### config.mk
export PLATFORM = asap7
export DESIGN_NAME = pipe_hazard_scoreboard_flat
export DESIGN_NICKNAME = d
export VERILOG_FILES = /design/src/rtl/pipe_hazard_scoreboard_if.sv /design/src/rtl/pipe_hazard_scoreboard.sv /design/src/flat_wrapper.sv
export SDC_FILE = /design/constraint.sdc
export NUM_CORES = 1
export LEC_CHECK = 0
export ABC_AREA = 1
export BUFFER_PORTS_ARGS = -buffer_cell BUFx2_ASAP7_75t_R
export CAP_MARGIN = 15
export CORE_ASPECT_RATIO = 0.9
export CORE_MARGIN = 1.5
export CORE_UTILIZATION = 56
export CORNER = TC
export DETAILED_ROUTE_END_ITERATION = 7
export HOLD_SLACK_MARGIN = 8.0
export PLACE_DENSITY_LB_ADDON = 0.3
export SLEW_MARGIN = 20
export SYNTH_ARGS = -nofsm -noshare
export SYNTH_HDL_FRONTEND = slang
export SYNTH_SLANG_ARGS = --single-unit
### constraint.sdc
# times in ps, capacitances in fF
create_clock -name clk -period 634 [get_ports clk]
set_clock_uncertainty 5 [all_clocks]
set_input_delay 126.8 -clock clk [delete_from_list [all_inputs] [get_ports clk]]
set_output_delay 126.8 -clock clk [all_outputs]
set_load 2 [all_outputs]
### src/rtl/pipe_hazard_scoreboard_if.sv
// Decode-side bundle for the hazard scoreboard: instruction fields, operand
// sources and the resolved stall/forwarding outputs.
interface pipe_hazard_scoreboard_if #(
   parameter int DATA_W = 16,
   parameter int REG_AW = 4,
   parameter int DEPTH  = 3,
   parameter int CNT_W  = 16
);
   logic                    id_valid;
   logic [REG_AW-1:0]       id_rs;
   logic [REG_AW-1:0]       id_rt;
   logic                    id_use_rs;
   logic                    id_use_rt;
   logic                    id_wr_en;
   logic [REG_AW-1:0]       id_dest;
   logic                    id_is_load;
   logic [DATA_W-1:0]       rf_rs_data;
   logic [DATA_W-1:0]       rf_rt_data;
   logic [DEPTH*DATA_W-1:0] stage_res;
   logic                    flush;
   logic                    ext_hold;
   logic                    stall;
   logic [2:0]              fwd_sel_rs;
   logic [2:0]              fwd_sel_rt;
   logic [DATA_W-1:0]       op_a;
   logic [DATA_W-1:0]       op_b;
   logic [CNT_W-1:0]        stall_cnt;

   modport master (
      output id_valid, id_rs, id_rt, id_use_rs, id_use_rt, id_wr_en, id_dest,
             id_is_load, rf_rs_data, rf_rt_data, stage_res, flush, ext_hold,
      input  stall, fwd_sel_rs, fwd_sel_rt, op_a, op_b, stall_cnt
   );

   modport slave (
      input  id_valid, id_rs, id_rt, id_use_rs, id_use_rt, id_wr_en, id_dest,
             id_is_load, rf_rs_data, rf_rt_data, stage_res, flush, ext_hold,
      output stall, fwd_sel_rs, fwd_sel_rt, op_a, op_b, stall_cnt
   );
endinterface

### src/rtl/pipe_hazard_scoreboard.sv
// Shift-register scoreboard of in-flight instructions (slot 1 = EX .. DEPTH = WB)
// driving the decode stall and per-operand forwarding selection.
module pipe_hazard_scoreboard #(
   parameter int DATA_W     = 16,
   parameter int REG_AW     = 4,
   parameter int DEPTH      = 3,
   parameter int LOAD_READY = 2,
   parameter int ZERO_REG   = 1,
   parameter int CNT_W      = 16
) (
   input logic                     clk,
   input logic                     rst,
   pipe_hazard_scoreboard_if.slave hz
);
   logic [DEPTH:1]     valid_q, valid_d;
   logic [DEPTH:1]     wr_en_q, wr_en_d;
   logic [DEPTH:1]     is_load_q, is_load_d;
   logic [REG_AW-1:0]  dest_q [DEPTH:1];
   logic [REG_AW-1:0]  dest_d [DEPTH:1];
   logic [CNT_W-1:0]   stall_cnt_q, stall_cnt_d;

   logic [DATA_W-1:0]  slot_res [DEPTH:1];
   logic [2:0]         sel_rs, sel_rt;
   logic               wait_rs, wait_rt;
   logic [DATA_W-1:0]  op_a, op_b;
   logic               rs_zero, rt_zero;
   logic               stall;

   for (genvar g = 1; g <= DEPTH; g++) begin : g_res
      assign slot_res[g] = hz.stage_res[(g-1)*DATA_W +: DATA_W];
   end

   assign rs_zero = (ZERO_REG != 0) && (hz.id_rs == '0);
   assign rt_zero = (ZERO_REG != 0) && (hz.id_rt == '0);

   // Walk oldest to youngest so the youngest matching slot ends up selected.
   always_comb begin
      sel_rs  = '0;
      sel_rt  = '0;
      wait_rs = 1'b0;
      wait_rt = 1'b0;
      op_a    = hz.rf_rs_data;
      op_b    = hz.rf_rt_data;
      for (int k = DEPTH; k >= 1; k--) begin
         if (hz.id_use_rs && !rs_zero && valid_q[k] && wr_en_q[k] && dest_q[k] == hz.id_rs) begin
            sel_rs  = 3'(k);
            wait_rs = is_load_q[k] && (k < LOAD_READY);
            op_a    = slot_res[k];
         end
         if (hz.id_use_rt && !rt_zero && valid_q[k] && wr_en_q[k] && dest_q[k] == hz.id_rt) begin
            sel_rt  = 3'(k);
            wait_rt = is_load_q[k] && (k < LOAD_READY);
            op_b    = slot_res[k];
         end
      end
      stall = hz.id_valid && !hz.flush && (wait_rs || wait_rt);
   end

   always_comb begin
      valid_d     = valid_q;
      wr_en_d     = wr_en_q;
      is_load_d   = is_load_q;
      dest_d      = dest_q;
      stall_cnt_d = stall_cnt_q;
      if (!hz.ext_hold) begin
         for (int k = DEPTH; k >= 2; k--) begin
            valid_d[k]   = valid_q[k-1];
            wr_en_d[k]   = wr_en_q[k-1];
            is_load_d[k] = is_load_q[k-1];
            dest_d[k]    = dest_q[k-1];
         end
         valid_d[1]   = hz.id_valid && !stall && !hz.flush;
         wr_en_d[1]   = hz.id_wr_en;
         is_load_d[1] = hz.id_is_load;
         dest_d[1]    = hz.id_dest;
         if (stall && stall_cnt_q != '1) begin
            stall_cnt_d = stall_cnt_q + 1'b1;
         end
      end
   end

   always_ff @(posedge clk) begin
      if (rst) begin
         valid_q     <= '0;
         wr_en_q     <= '0;
         is_load_q   <= '0;
         for (int k = 1; k <= DEPTH; k++) begin
            dest_q[k] <= '0;
         end
         stall_cnt_q <= '0;
      end else begin
         valid_q     <= valid_d;
         wr_en_q     <= wr_en_d;
         is_load_q   <= is_load_d;
         dest_q      <= dest_d;
         stall_cnt_q <= stall_cnt_d;
      end
   end

   assign hz.stall      = stall;
   assign hz.fwd_sel_rs = sel_rs;
   assign hz.fwd_sel_rt = sel_rt;
   assign hz.op_a       = op_a;
   assign hz.op_b       = op_b;
   assign hz.stall_cnt  = stall_cnt_q;
endmodule

### src/flat_wrapper.sv
// flat-port wrapper written by rule: the top's interface ports become plain ports
module pipe_hazard_scoreboard_flat 
#(
   parameter int DATA_W     = 16,
   parameter int REG_AW     = 4,
   parameter int DEPTH      = 3,
   parameter int LOAD_READY = 2,
   parameter int ZERO_REG   = 1,
   parameter int CNT_W      = 16
)
  (clk, rst, hz_id_valid, hz_id_rs, hz_id_rt, hz_id_use_rs, hz_id_use_rt, hz_id_wr_en, hz_id_dest, hz_id_is_load, hz_rf_rs_data, hz_rf_rt_data, hz_stage_res, hz_flush, hz_ext_hold, hz_stall, hz_fwd_sel_rs, hz_fwd_sel_rt, hz_op_a, hz_op_b, hz_stall_cnt);
  pipe_hazard_scoreboard_if #(.DATA_W(DATA_W), .REG_AW(REG_AW), .DEPTH(DEPTH), .CNT_W(CNT_W)) hz_i ();
  input logic clk;
  input logic rst;
  input wire logic [$bits(hz_i.id_valid)-1:0] hz_id_valid;
  input wire logic [$bits(hz_i.id_rs)-1:0] hz_id_rs;
  input wire logic [$bits(hz_i.id_rt)-1:0] hz_id_rt;
  input wire logic [$bits(hz_i.id_use_rs)-1:0] hz_id_use_rs;
  input wire logic [$bits(hz_i.id_use_rt)-1:0] hz_id_use_rt;
  input wire logic [$bits(hz_i.id_wr_en)-1:0] hz_id_wr_en;
  input wire logic [$bits(hz_i.id_dest)-1:0] hz_id_dest;
  input wire logic [$bits(hz_i.id_is_load)-1:0] hz_id_is_load;
  input wire logic [$bits(hz_i.rf_rs_data)-1:0] hz_rf_rs_data;
  input wire logic [$bits(hz_i.rf_rt_data)-1:0] hz_rf_rt_data;
  input wire logic [$bits(hz_i.stage_res)-1:0] hz_stage_res;
  input wire logic [$bits(hz_i.flush)-1:0] hz_flush;
  input wire logic [$bits(hz_i.ext_hold)-1:0] hz_ext_hold;
  output wire logic [$bits(hz_i.stall)-1:0] hz_stall;
  output wire logic [$bits(hz_i.fwd_sel_rs)-1:0] hz_fwd_sel_rs;
  output wire logic [$bits(hz_i.fwd_sel_rt)-1:0] hz_fwd_sel_rt;
  output wire logic [$bits(hz_i.op_a)-1:0] hz_op_a;
  output wire logic [$bits(hz_i.op_b)-1:0] hz_op_b;
  output wire logic [$bits(hz_i.stall_cnt)-1:0] hz_stall_cnt;
  assign hz_i.id_valid = hz_id_valid;
  assign hz_i.id_rs = hz_id_rs;
  assign hz_i.id_rt = hz_id_rt;
  assign hz_i.id_use_rs = hz_id_use_rs;
  assign hz_i.id_use_rt = hz_id_use_rt;
  assign hz_i.id_wr_en = hz_id_wr_en;
  assign hz_i.id_dest = hz_id_dest;
  assign hz_i.id_is_load = hz_id_is_load;
  assign hz_i.rf_rs_data = hz_rf_rs_data;
  assign hz_i.rf_rt_data = hz_rf_rt_data;
  assign hz_i.stage_res = hz_stage_res;
  assign hz_i.flush = hz_flush;
  assign hz_i.ext_hold = hz_ext_hold;
  assign hz_stall = hz_i.stall;
  assign hz_fwd_sel_rs = hz_i.fwd_sel_rs;
  assign hz_fwd_sel_rt = hz_i.fwd_sel_rt;
  assign hz_op_a = hz_i.op_a;
  assign hz_op_b = hz_i.op_b;
  assign hz_stall_cnt = hz_i.stall_cnt;
  pipe_hazard_scoreboard #(.DATA_W(DATA_W), .REG_AW(REG_AW), .DEPTH(DEPTH), .LOAD_READY(LOAD_READY), .ZERO_REG(ZERO_REG), .CNT_W(CNT_W)) u_core (.clk(clk), .rst(rst), .hz(hz_i));
endmodule
### asap7_excerpts/config.mk
# Some lines of asap7/config.mk
# A value set with ?= is a default, which the design's own settings replace.
export DONT_USE_CELLS          = *x1p*_ASAP7* *xp*_ASAP7*
export DONT_USE_CELLS          += SDF* ICG*
export IO_PLACER_H             ?= M4
export IO_PLACER_V             ?= M5
export MIN_ROUTING_LAYER       ?= M2
export MIN_CLK_ROUTING_LAYER   ?= M4
export MAX_ROUTING_LAYER       ?= M7
### asap7_excerpts/tech.lef
# Some lines of asap7/lef/asap7_tech_1x_201209.lef
LAYER M1
  TYPE ROUTING ;
  DIRECTION VERTICAL ;
  PITCH 0.036 ;
  WIDTH 0.018 ;
END M1
LAYER M2
  TYPE ROUTING ;
  DIRECTION HORIZONTAL ;
  WIDTH 0.018 ;
  PITCH 0.045 0.036 ;
END M2
LAYER M3
  TYPE ROUTING ;
  DIRECTION VERTICAL ;
  PITCH 0.036 ;
  WIDTH 0.018 ;
END M3
LAYER M4
  TYPE ROUTING ;
  DIRECTION HORIZONTAL ;
  PITCH 0.048 ;
  WIDTH 0.024 ;
END M4
LAYER M5
  TYPE ROUTING ;
  DIRECTION VERTICAL ;
  PITCH 0.048 ;
  WIDTH 0.024 ;
END M5
LAYER M6
  TYPE ROUTING ;
  DIRECTION HORIZONTAL ;
  PITCH 0.064 ;
  WIDTH 0.032 ;
END M6
LAYER M7
  TYPE ROUTING ;
  DIRECTION VERTICAL ;
  PITCH 0.064 ;
  WIDTH 0.032 ;
  TYPE ROUTING ;
  DIRECTION VERTICAL ;
END M7
# Some lines of asap7/lef/asap7sc7p5t_28_R_1x_220121a.lef
SITE asap7sc7p5t
  CLASS CORE ;
  SIZE 0.054 BY 0.270 ;
END asap7sc7p5t
### asap7_excerpts/setRC.tcl
# Some lines of asap7/setRC.tcl
# kohm/um and fF/um, for estimates until the routed wires are extracted.
set_layer_rc -layer M2 -resistance 4.62311E-02 -capacitance 1.84542E-01
set_layer_rc -layer M3 -resistance 3.63251E-02 -capacitance 1.53955E-01
set_layer_rc -layer M4 -resistance 2.03083E-02 -capacitance 1.89434E-01
set_layer_rc -layer M5 -resistance 1.93005E-02 -capacitance 1.71593E-01
set_layer_rc -layer M6 -resistance 1.18619E-02 -capacitance 1.76146E-01
set_layer_rc -layer M7 -resistance 1.25311E-02 -capacitance 1.47030E-01
set_wire_rc -signal -resistance 3.23151E-02 -capacitance 1.73323E-01
set_wire_rc -clock -resistance 5.13971E-02 -capacitance 1.44549E-01
### asap7_excerpts/cells.lib
/* Parts of the Liberty data used for synthesis and timing (excerpt, values as in the source).
   Cells: for some kinds of gate, the type with the most instances after synthesis. Some cells of
   the worst setup path after synthesis are included. Some of that path's arcs have their delay
   table, with only the index points near the path's slews and loads. Of an arc's conditions, only
   those that set its delay on the path are kept. Units and nominal conditions, the same in each
   file, are given once. Other cells, attributes and tables are omitted. */
/* asap7/lib/NLDM/asap7sc7p5t_AO_RVT_TT_nldm_211120.lib.gz */
library (asap7sc7p5t_AO_RVT_TT_nldm_211120) {
  delay_model : table_lookup;
  capacitive_load_unit (1,ff);
  leakage_power_unit : "1pW";
  time_unit : "1ps";
  voltage_unit : "1V";
  nom_temperature : 25;
  nom_voltage : 0.7;
  operating_conditions (PVT_0P7V_25C) {
    process : 1;
    temperature : 25;
    voltage : 0.7;
  }
  lu_table_template (delay_template_7x7_x1) {
    variable_1 : input_net_transition;
    variable_2 : total_output_net_capacitance;
  }
  cell (AOI21x1_ASAP7_75t_R) {
    area : 0.11664;
    leakage_power () {
      value : 126.959;
    }
    pin (Y) {
      direction : output;
      function : "(!A1 * !B) + (!A2 * !B)";
      timing () {
        related_pin : "A2";
        timing_sense : negative_unate;
        timing_type : combinational;
        cell_fall (delay_template_7x7_x1) {
          index_1 ("20, 40");
          index_2 ("0.36, 0.72, 1.44");
          values ( \
            "9.68339, 10.9649, 13.3614", \
            "12.2613, 13.8808, 16.7794" \
          );
        }
      }
    }
    pin (A1) {
      direction : input;
      capacitance : 1.11252;
      rise_capacitance : 1.09883;
      fall_capacitance : 1.11252;
    }
    pin (A2) {
      direction : input;
      capacitance : 0.963289;
      rise_capacitance : 0.963289;
      fall_capacitance : 0.962465;
    }
    pin (B) {
      direction : input;
      capacitance : 1.13437;
      rise_capacitance : 1.13437;
      fall_capacitance : 1.1324;
    }
  }
}
/* asap7/lib/NLDM/asap7sc7p5t_INVBUF_RVT_TT_nldm_220122.lib.gz */
library (asap7sc7p5t_INVBUF_RVT_TT_nldm_211120) {
  lu_table_template (delay_template_7x7_x1) {
    variable_1 : input_net_transition;
    variable_2 : total_output_net_capacitance;
  }
  cell (BUFx3_ASAP7_75t_R) {
    area : 0.08748;
    pin (Y) {
      direction : output;
      function : "A";
      timing () {
        related_pin : "A";
        timing_sense : positive_unate;
        timing_type : combinational;
        cell_rise (delay_template_7x7_x1) {
          index_1 ("5, 10");
          index_2 ("5.76, 11.52");
          values ( \
            "21.9643, 29.8402", \
            "23.7218, 31.6066" \
          );
        }
      }
    }
    pin (A) {
      direction : input;
      capacitance : 0.62959;
      rise_capacitance : 0.62959;
      fall_capacitance : 0.629566;
    }
  }
  cell (INVx1_ASAP7_75t_R) {
    area : 0.04374;
    leakage_power () {
      value : 51.1588;
    }
    pin (Y) {
      direction : output;
      function : "!A";
      timing () {
        related_pin : "A";
        timing_sense : negative_unate;
        timing_type : combinational;
        cell_fall (delay_template_7x7_x1) {
          index_1 ("20, 40");
          index_2 ("1.44, 2.88, 5.76");
          values ( \
            "13.3743, 18.4017, 27.697", \
            "17.8226, 24.5832, 35.049" \
          );
        }
      }
    }
    pin (A) {
      direction : input;
      capacitance : 0.619928;
      rise_capacitance : 0.619928;
      fall_capacitance : 0.619647;
    }
  }
}
/* asap7/lib/NLDM/asap7sc7p5t_OA_RVT_TT_nldm_211120.lib.gz */
library (asap7sc7p5t_OA_RVT_TT_nldm_211120) {
  lu_table_template (delay_template_7x7_x1) {
    variable_1 : input_net_transition;
    variable_2 : total_output_net_capacitance;
  }
  cell (OA21x2_ASAP7_75t_R) {
    area : 0.10206;
    pin (Y) {
      direction : output;
      function : "(A1 * B) + (A2 * B)";
      timing () {
        related_pin : "B";
        timing_sense : positive_unate;
        timing_type : combinational;
        when : "(A1 * !A2)";
        cell_rise (delay_template_7x7_x1) {
          index_1 ("10, 20, 40");
          index_2 ("1.44, 2.88");
          values ( \
            "22.9436, 26.6196", \
            "25.2324, 28.9025", \
            "29.2952, 33.0099" \
          );
        }
      }
    }
    pin (A1) {
      direction : input;
      capacitance : 0.554684;
      rise_capacitance : 0.547145;
      fall_capacitance : 0.554684;
    }
    pin (A2) {
      direction : input;
      capacitance : 0.584891;
      rise_capacitance : 0.583924;
      fall_capacitance : 0.584891;
    }
    pin (B) {
      direction : input;
      capacitance : 0.572654;
      rise_capacitance : 0.572654;
      fall_capacitance : 0.565111;
    }
  }
}
/* asap7/lib/NLDM/asap7sc7p5t_SEQ_RVT_TT_nldm_220123.lib */
library (asap7sc7p5t_SEQ_RVT_TT_nldm_220123) {
  cell (DFFHQNx1_ASAP7_75t_R) {
    area : 0.2916;
    leakage_power () {
      value : 229.737;
    }
    pin (QN) {
      direction : output;
      function : "IQN";
    }
    pin (CLK) {
      direction : input;
      capacitance : 0.474736;
      rise_capacitance : 0.474467;
      fall_capacitance : 0.474736;
    }
    pin (D) {
      direction : input;
      capacitance : 0.558822;
      rise_capacitance : 0.558822;
      fall_capacitance : 0.555706;
    }
    ff (IQN,IQNN) {
      clocked_on : "CLK";
      next_state : "!D";
    }
  }
}
/* asap7/lib/NLDM/asap7sc7p5t_SIMPLE_RVT_TT_nldm_211120.lib.gz */
library (asap7sc7p5t_SIMPLE_RVT_TT_nldm_211120) {
  lu_table_template (delay_template_7x7_x1) {
    variable_1 : input_net_transition;
    variable_2 : total_output_net_capacitance;
  }
  cell (AND2x2_ASAP7_75t_R) {
    area : 0.08748;
    leakage_power () {
      value : 149.786;
    }
    pin (Y) {
      direction : output;
      function : "(A * B)";
    }
    pin (A) {
      direction : input;
      capacitance : 0.483326;
      rise_capacitance : 0.483326;
      fall_capacitance : 0.470103;
    }
    pin (B) {
      direction : input;
      capacitance : 0.526322;
      rise_capacitance : 0.526025;
      fall_capacitance : 0.526322;
    }
  }
  cell (NOR2x1_ASAP7_75t_R) {
    area : 0.08748;
    pin (Y) {
      direction : output;
      function : "(!A * !B)";
      timing () {
        related_pin : "B";
        timing_sense : negative_unate;
        timing_type : combinational;
        cell_rise (delay_template_7x7_x1) {
          index_1 ("10, 20, 40");
          index_2 ("1.44, 2.88");
          values ( \
            "12.7294, 18.3724", \
            "15.8252, 21.623", \
            "20.4139, 27.8606" \
          );
        }
      }
    }
    pin (A) {
      direction : input;
      capacitance : 1.00136;
      rise_capacitance : 0.963743;
      fall_capacitance : 1.00136;
    }
    pin (B) {
      direction : input;
      capacitance : 1.01718;
      rise_capacitance : 1.01718;
      fall_capacitance : 1.01471;
    }
  }
  cell (OR3x1_ASAP7_75t_R) {
    area : 0.08748;
    pin (Y) {
      direction : output;
      function : "(A) + (B) + (C)";
      timing () {
        related_pin : "A";
        timing_sense : positive_unate;
        timing_type : combinational;
        cell_fall (delay_template_7x7_x1) {
          index_1 ("20, 40, 80");
          index_2 ("0.72, 1.44");
          values ( \
            "29.6559, 33.2429", \
            "35.1281, 38.7962", \
            "43.2963, 47.0516" \
          );
        }
      }
    }
    pin (A) {
      direction : input;
      capacitance : 0.591509;
      rise_capacitance : 0.591509;
      fall_capacitance : 0.589412;
    }
    pin (B) {
      direction : input;
      capacitance : 0.553062;
      rise_capacitance : 0.541743;
      fall_capacitance : 0.553062;
    }
    pin (C) {
      direction : input;
      capacitance : 0.553348;
      rise_capacitance : 0.540973;
      fall_capacitance : 0.553348;
    }
  }
}
* Cells and area after synthesis, for the excerpt's cell types
Cells by type:
- AOI21x1 | count 115, area 13.414 sq um
- AND2x2 | count 58, area 5.074 sq um
- INVx1 | count 46, area 2.012 sq um
- DFFHQNx1 | count 35, area 10.206 sq um
- NOR2x1 | count 27, area 2.362 sq um
- OA21x2 | count 8, area 0.816 sq um
- OR3x1 | count 6, area 0.525 sq um
- BUFx3 | count 5, area 0.437 sq um
- other types (24) | count 159, area 19.975 sq um
- total | count 459, area 54.821 sq um

* Worst setup path after synthesis, arc by arc
No wires, ideal clock.
Start of the path: path kind input to output, input arrival 126.8 ps
Arc by arc:
- BUFx4f | arc A to Y, edges rise to rise, input slew 0.0 ps, fanout 5, output load 5.00 fF, cell delay 17.1 ps, arrival at the output 143.9 ps
- NOR2x1 | arc A to Y, edges rise to fall, input slew 15.1 ps, fanout 1, output load 1.11 fF, cell delay 13.5 ps, arrival at the output 157.4 ps
- AOI21x1 | arc A1 to Y, edges fall to rise, input slew 14.4 ps, fanout 2, output load 1.61 fF, cell delay 15.8 ps, arrival at the output 173.2 ps
- INVx1 | arc A to Y, edges rise to fall, input slew 21.4 ps, fanout 3, output load 2.46 fF, cell delay 17.3 ps, arrival at the output 190.5 ps
- OR3x1 | arc A to Y, edges fall to fall, input slew 20.8 ps, fanout 1, output load 1.01 fF, cell delay 31.3 ps, arrival at the output 221.9 ps
- NOR2x1 | arc B to Y, edges fall to rise, input slew 14.2 ps, fanout 2, output load 2.44 fF, cell delay 18.0 ps, arrival at the output 239.8 ps
- OA21x2 | arc B to Y, edges rise to rise, input slew 26.2 ps, fanout 1, output load 0.63 fF, cell delay 24.4 ps, arrival at the output 264.3 ps
- BUFx3 | arc A to Y, edges rise to rise, input slew 9.1 ps, fanout 8, output load 7.75 fF, cell delay 26.1 ps, arrival at the output 290.4 ps
- BUFx4f | arc A to Y, edges rise to rise, input slew 26.7 ps, fanout 10, output load 9.19 fF, cell delay 30.1 ps, arrival at the output 320.4 ps
- AOI21x1 | arc A2 to Y, edges rise to fall, input slew 24.4 ps, fanout 1, output load 1.11 fF, cell delay 13.0 ps, arrival at the output 333.4 ps
- AOI21x1 | arc A1 to Y, edges fall to rise, input slew 20.1 ps, fanout 1, output load 2.00 fF, cell delay 18.7 ps, arrival at the output 352.2 ps
End of the path: arrival 352.2 ps, required time 502.2 ps, slack 150.0 ps

==> qor.txt <==
Status - finished clean
Crit path launch - hz_id_rs[1]
Slew @ Worst Pin - 190 ps
Multi-input logic area - 40.1 sq um
Sw Pwr - 0.0500 mW
Max IR drop VDD - 1.17 mV
Drt via density - 6.78
Net Sw Frac - 31.7%
WL M4 - 146 microns
Most frequent CP cell - AOI21x1
Cell variety after synth - 32
I/O Buffers - 153
Mapped Cells - 459
Share of layout cells above drive strength 1 - 47.2%
Final setup violation count - 0
Maximum clock rate - 1810 MHz
CP Capture Point - hz_op_a[10]
Ys flop type - DFFHQNx1
Num ports - 156
Worst setup slack after layout - 81.7 ps
R2r startpoint - u_core.dest_q[1]$_SDFFE_PP0N_
CP top delay family - simple AND/OR/NAND/NOR gates
Register area share after synthesis - 18.6%
Area leader, netlist - AOI21x1
CTS Hold Bufs - 0
CP startpoint kind - input port
FF-to-FF path depth - 8
Vias - 4509
DRT Pass-1 Iters - 4
Rel. slew slack - 40.5%
Skew-Pair Late Insertion Delay - 54 ps
Sequential cell area - 10.2 sq um
Clock power share - 25.6%
Area Growth Syn to Fin - 21.7%
Largest net degree at the start of global routing - 34
Critical-path cell with the highest stage delay - NOR2x2
Vias in the first global route - 4519
Cell depth of the worst setup path - 10
Ant diodes - 0
Dpl cells - 657
Max FO, Critical Path - 18
Worst path bufs/invs - 3
Worst-path cell chain - BUFx2, NOR2x1, AOI21x1, INVx1, OR3x1, NOR2x2, NOR2x2, AOI21x1, AOI21x1, BUFx2
Hold Vio Cnt, Final - 0
Synth top area share - 24.5%
Worst min path class - register to register
Fill cells - 516
Fin area - 66.7 sq um
Synthesized area per cell - 0.119 sq um
Crit end category - output port
WL final - 1370 microns
Post-DRT Antenna Nets - 0
Synth warnings - 1
Routed length on M2 - 504 microns
Slowest stage delay, CP - 61 ps
H-tree lvl count - 2
Worst R2R Setup Slack - 186 ps
Logic pwr share - 29.7%
Core area - 95.2 sq um
TritonCTS clock tree - built
Top routing layer used - M5
WL/cell - 2.07 microns
Die W - 13.4 microns
Clk sinks - 35
Clock-pin slew on the worst setup and hold paths - 39 ps
Root buffer cell - BUFx2
Flop pwr share - 44.7%
GPL Wtd Cong - 0.555
Fin crit period - 552 ps
Resized Gates After CTS - 0
Die area - 166 sq um
Req. time, crit path - 502 ps
Post-DP HPWL - 1140 microns
Fin cells - 665
CTS buffer count - 5
Crit Path Category - input port to output port
Ratio of final minimum period to clock period - 87.1%
Floorplan row count - 34
Fraction of registers with async set/reset - 0%
Most frequent cells in the layout - 158 x BUFx2, 115 x AOI21x1, 58 x AND2x2, 46 x INVx1, 35 x DFFHQNx1
Setup TNS - 0 ps
Clock tree buffer depth - 2
Worst Path Arrival - 421 ps
Max Cap Violations - 0
DP Worst Slack - 87.1 ps
P_int - 0.108 mW
Pwr Density - 2360 nW/um^2
#FFs+latches synth - 35
Gr ovfl total - 0
Critical R2R Capture - u_core.hz.stall_cnt[10]$_SDFFE_PP0P_
First-pass GRT wire length - 2180 microns
Max-slew violations - 0
Initial Utilization - 57.6%
Setup Buffers After CTS - 0
Syn Std Cell Area - 54.8 sq um
Wire length on M3 - 622 microns
Final net count - 697
DP Area - 66.0 sq um
Die Y - 12.4 microns
Initial detailed-routing violation count - 64
Drt drc - 0
Commonest non-fill, non-tap cell in the layout - BUFx2
RSZ-0062 raised after global routing - false
Total track usage - 9.94%
Synth area leaders - AOI21x1 24%, DFFHQNx1 19%, AND2x2 9.3%
Leak - 59.9 nW
## worst min path at each step
| stage | slack [ps] | end | startpoint | cells after the start |
|---|---|---|---|---|
| floorplan | 48 | u_core.valid_q[3]$_SDFFE_PP0N_ | u_core.valid_q[3]$_SDFFE_PP0N_ | 1 |
| global route | 53 | u_core.valid_q[3]$_SDFFE_PP0N_ | u_core.valid_q[3]$_SDFFE_PP0N_ | 1 |
| detailed placement | 52 | u_core.valid_q[3]$_SDFFE_PP0N_ | u_core.valid_q[3]$_SDFFE_PP0N_ | 1 |
| finish | 51 | u_core.valid_q[3]$_SDFFE_PP0N_ | u_core.valid_q[3]$_SDFFE_PP0N_ | 1 |
| global placement | 52 | u_core.valid_q[3]$_SDFFE_PP0N_ | u_core.valid_q[3]$_SDFFE_PP0N_ | 1 |
| CTS | 51 | u_core.valid_q[3]$_SDFFE_PP0N_ | u_core.valid_q[3]$_SDFFE_PP0N_ | 1 |
## flip-flops by register name, summed over array words and instances, names as in the netlist
register,flops
u_core.hz.stall_cnt,16
u_core.dest_q,12
u_core.valid_q,3
u_core.wr_en_q,3
u_core.is_load_q,1
## synth_stat cells (4+ instances only)
cell	instances
OAI21x1	16
OR3x1	6
NOR2x2	9
XNOR2x2	13
NOR2x1	27
OA211x2	4
DFFHQNx1	35
AND2x2	58
NAND2x1	16
AOI22x1	11
AOI21x1	115
AO21x1	14
NAND3x1	17
XOR2x2	15
OA21x2	8
INVx1	46
BUFx2	18
OR4x1	4
BUFx3	5
## worst reg2reg max path: stages, from the launching register on
cell and delay [ps]:
DFFHQNx1 80, XNOR2x1 37, NOR2x2 19, NAND2x2 15, NOR2x2 56, OAI21x1 67, NOR3x1 90, NAND3x1 59
AOI21x1 15
## power groups by stage
| stage | sequential (mW) | clock [mW] | combinational [mW] |
|---|---|---|---|
| after floorplan | 0.0728 | 0 | 0.0280 |
| after global placement | 0.0733 | 0 | 0.0461 |
| after detailed placement | 0.0734 | 0 | 0.0468 |
| after CTS | 0.0705 | 0.0405 | 0.0470 |
| after global routing | 0.0707 | 0.0428 | 0.0490 |
| final | 0.0705 | 0.0403 | 0.0468 |
## logic make-up after synthesis
| family | Yosys count | share of synthesized area [%] |
|---|---|---|
| AOI/OAI and AO/OA | 168 | 35.4 |
| and+or+nand+nor | 150 | 29.3 |
| buffers and inverters | 76 | 8.16 |
| DFF | 35 | 18.6 |
| xor gates and xnor gates | 29 | 8.51 |
| other | 1 | 0.0798 |
## per-layer routing
metal,track usage [%],vias to the layer above
M7,0,-
M6,0,0
M5,4.17,0
M4,3.71,87
M3,19.2,278
M2,21.5,2355
M1,-,1789
## area by class of cell
class | instances | area share [%]
clock buffers | 6 | 0.852
clock inverters | 2 | 0.262
inverters | 49 | 3.30
multi-input cells | 347 | 60.1
flip-flops and latches | 35 | 15.3
well taps | 68 | 2.97
tie cells | 2 | 0.131
repair buffers | 156 | 17.1
## stage by stage
| stage | hold slack [ps] | util (%) | power, mW |
|---|---|---|---|
| 2_1_floorplan | 47.8 | - | 0.101 |
| 3_3_place_gp | 51.9 | 69.3 | 0.119 |
| 3_5_place_dp | 52.3 | 69.3 | 0.120 |
| 4_1_cts | 50.7 | 70.1 | 0.158 |
| 5_1_grt | 53.3 | 70.1 | 0.162 |
| 6_report | 50.8 | 70.1 | 0.158 |
(Power assumes the default switching activity.)
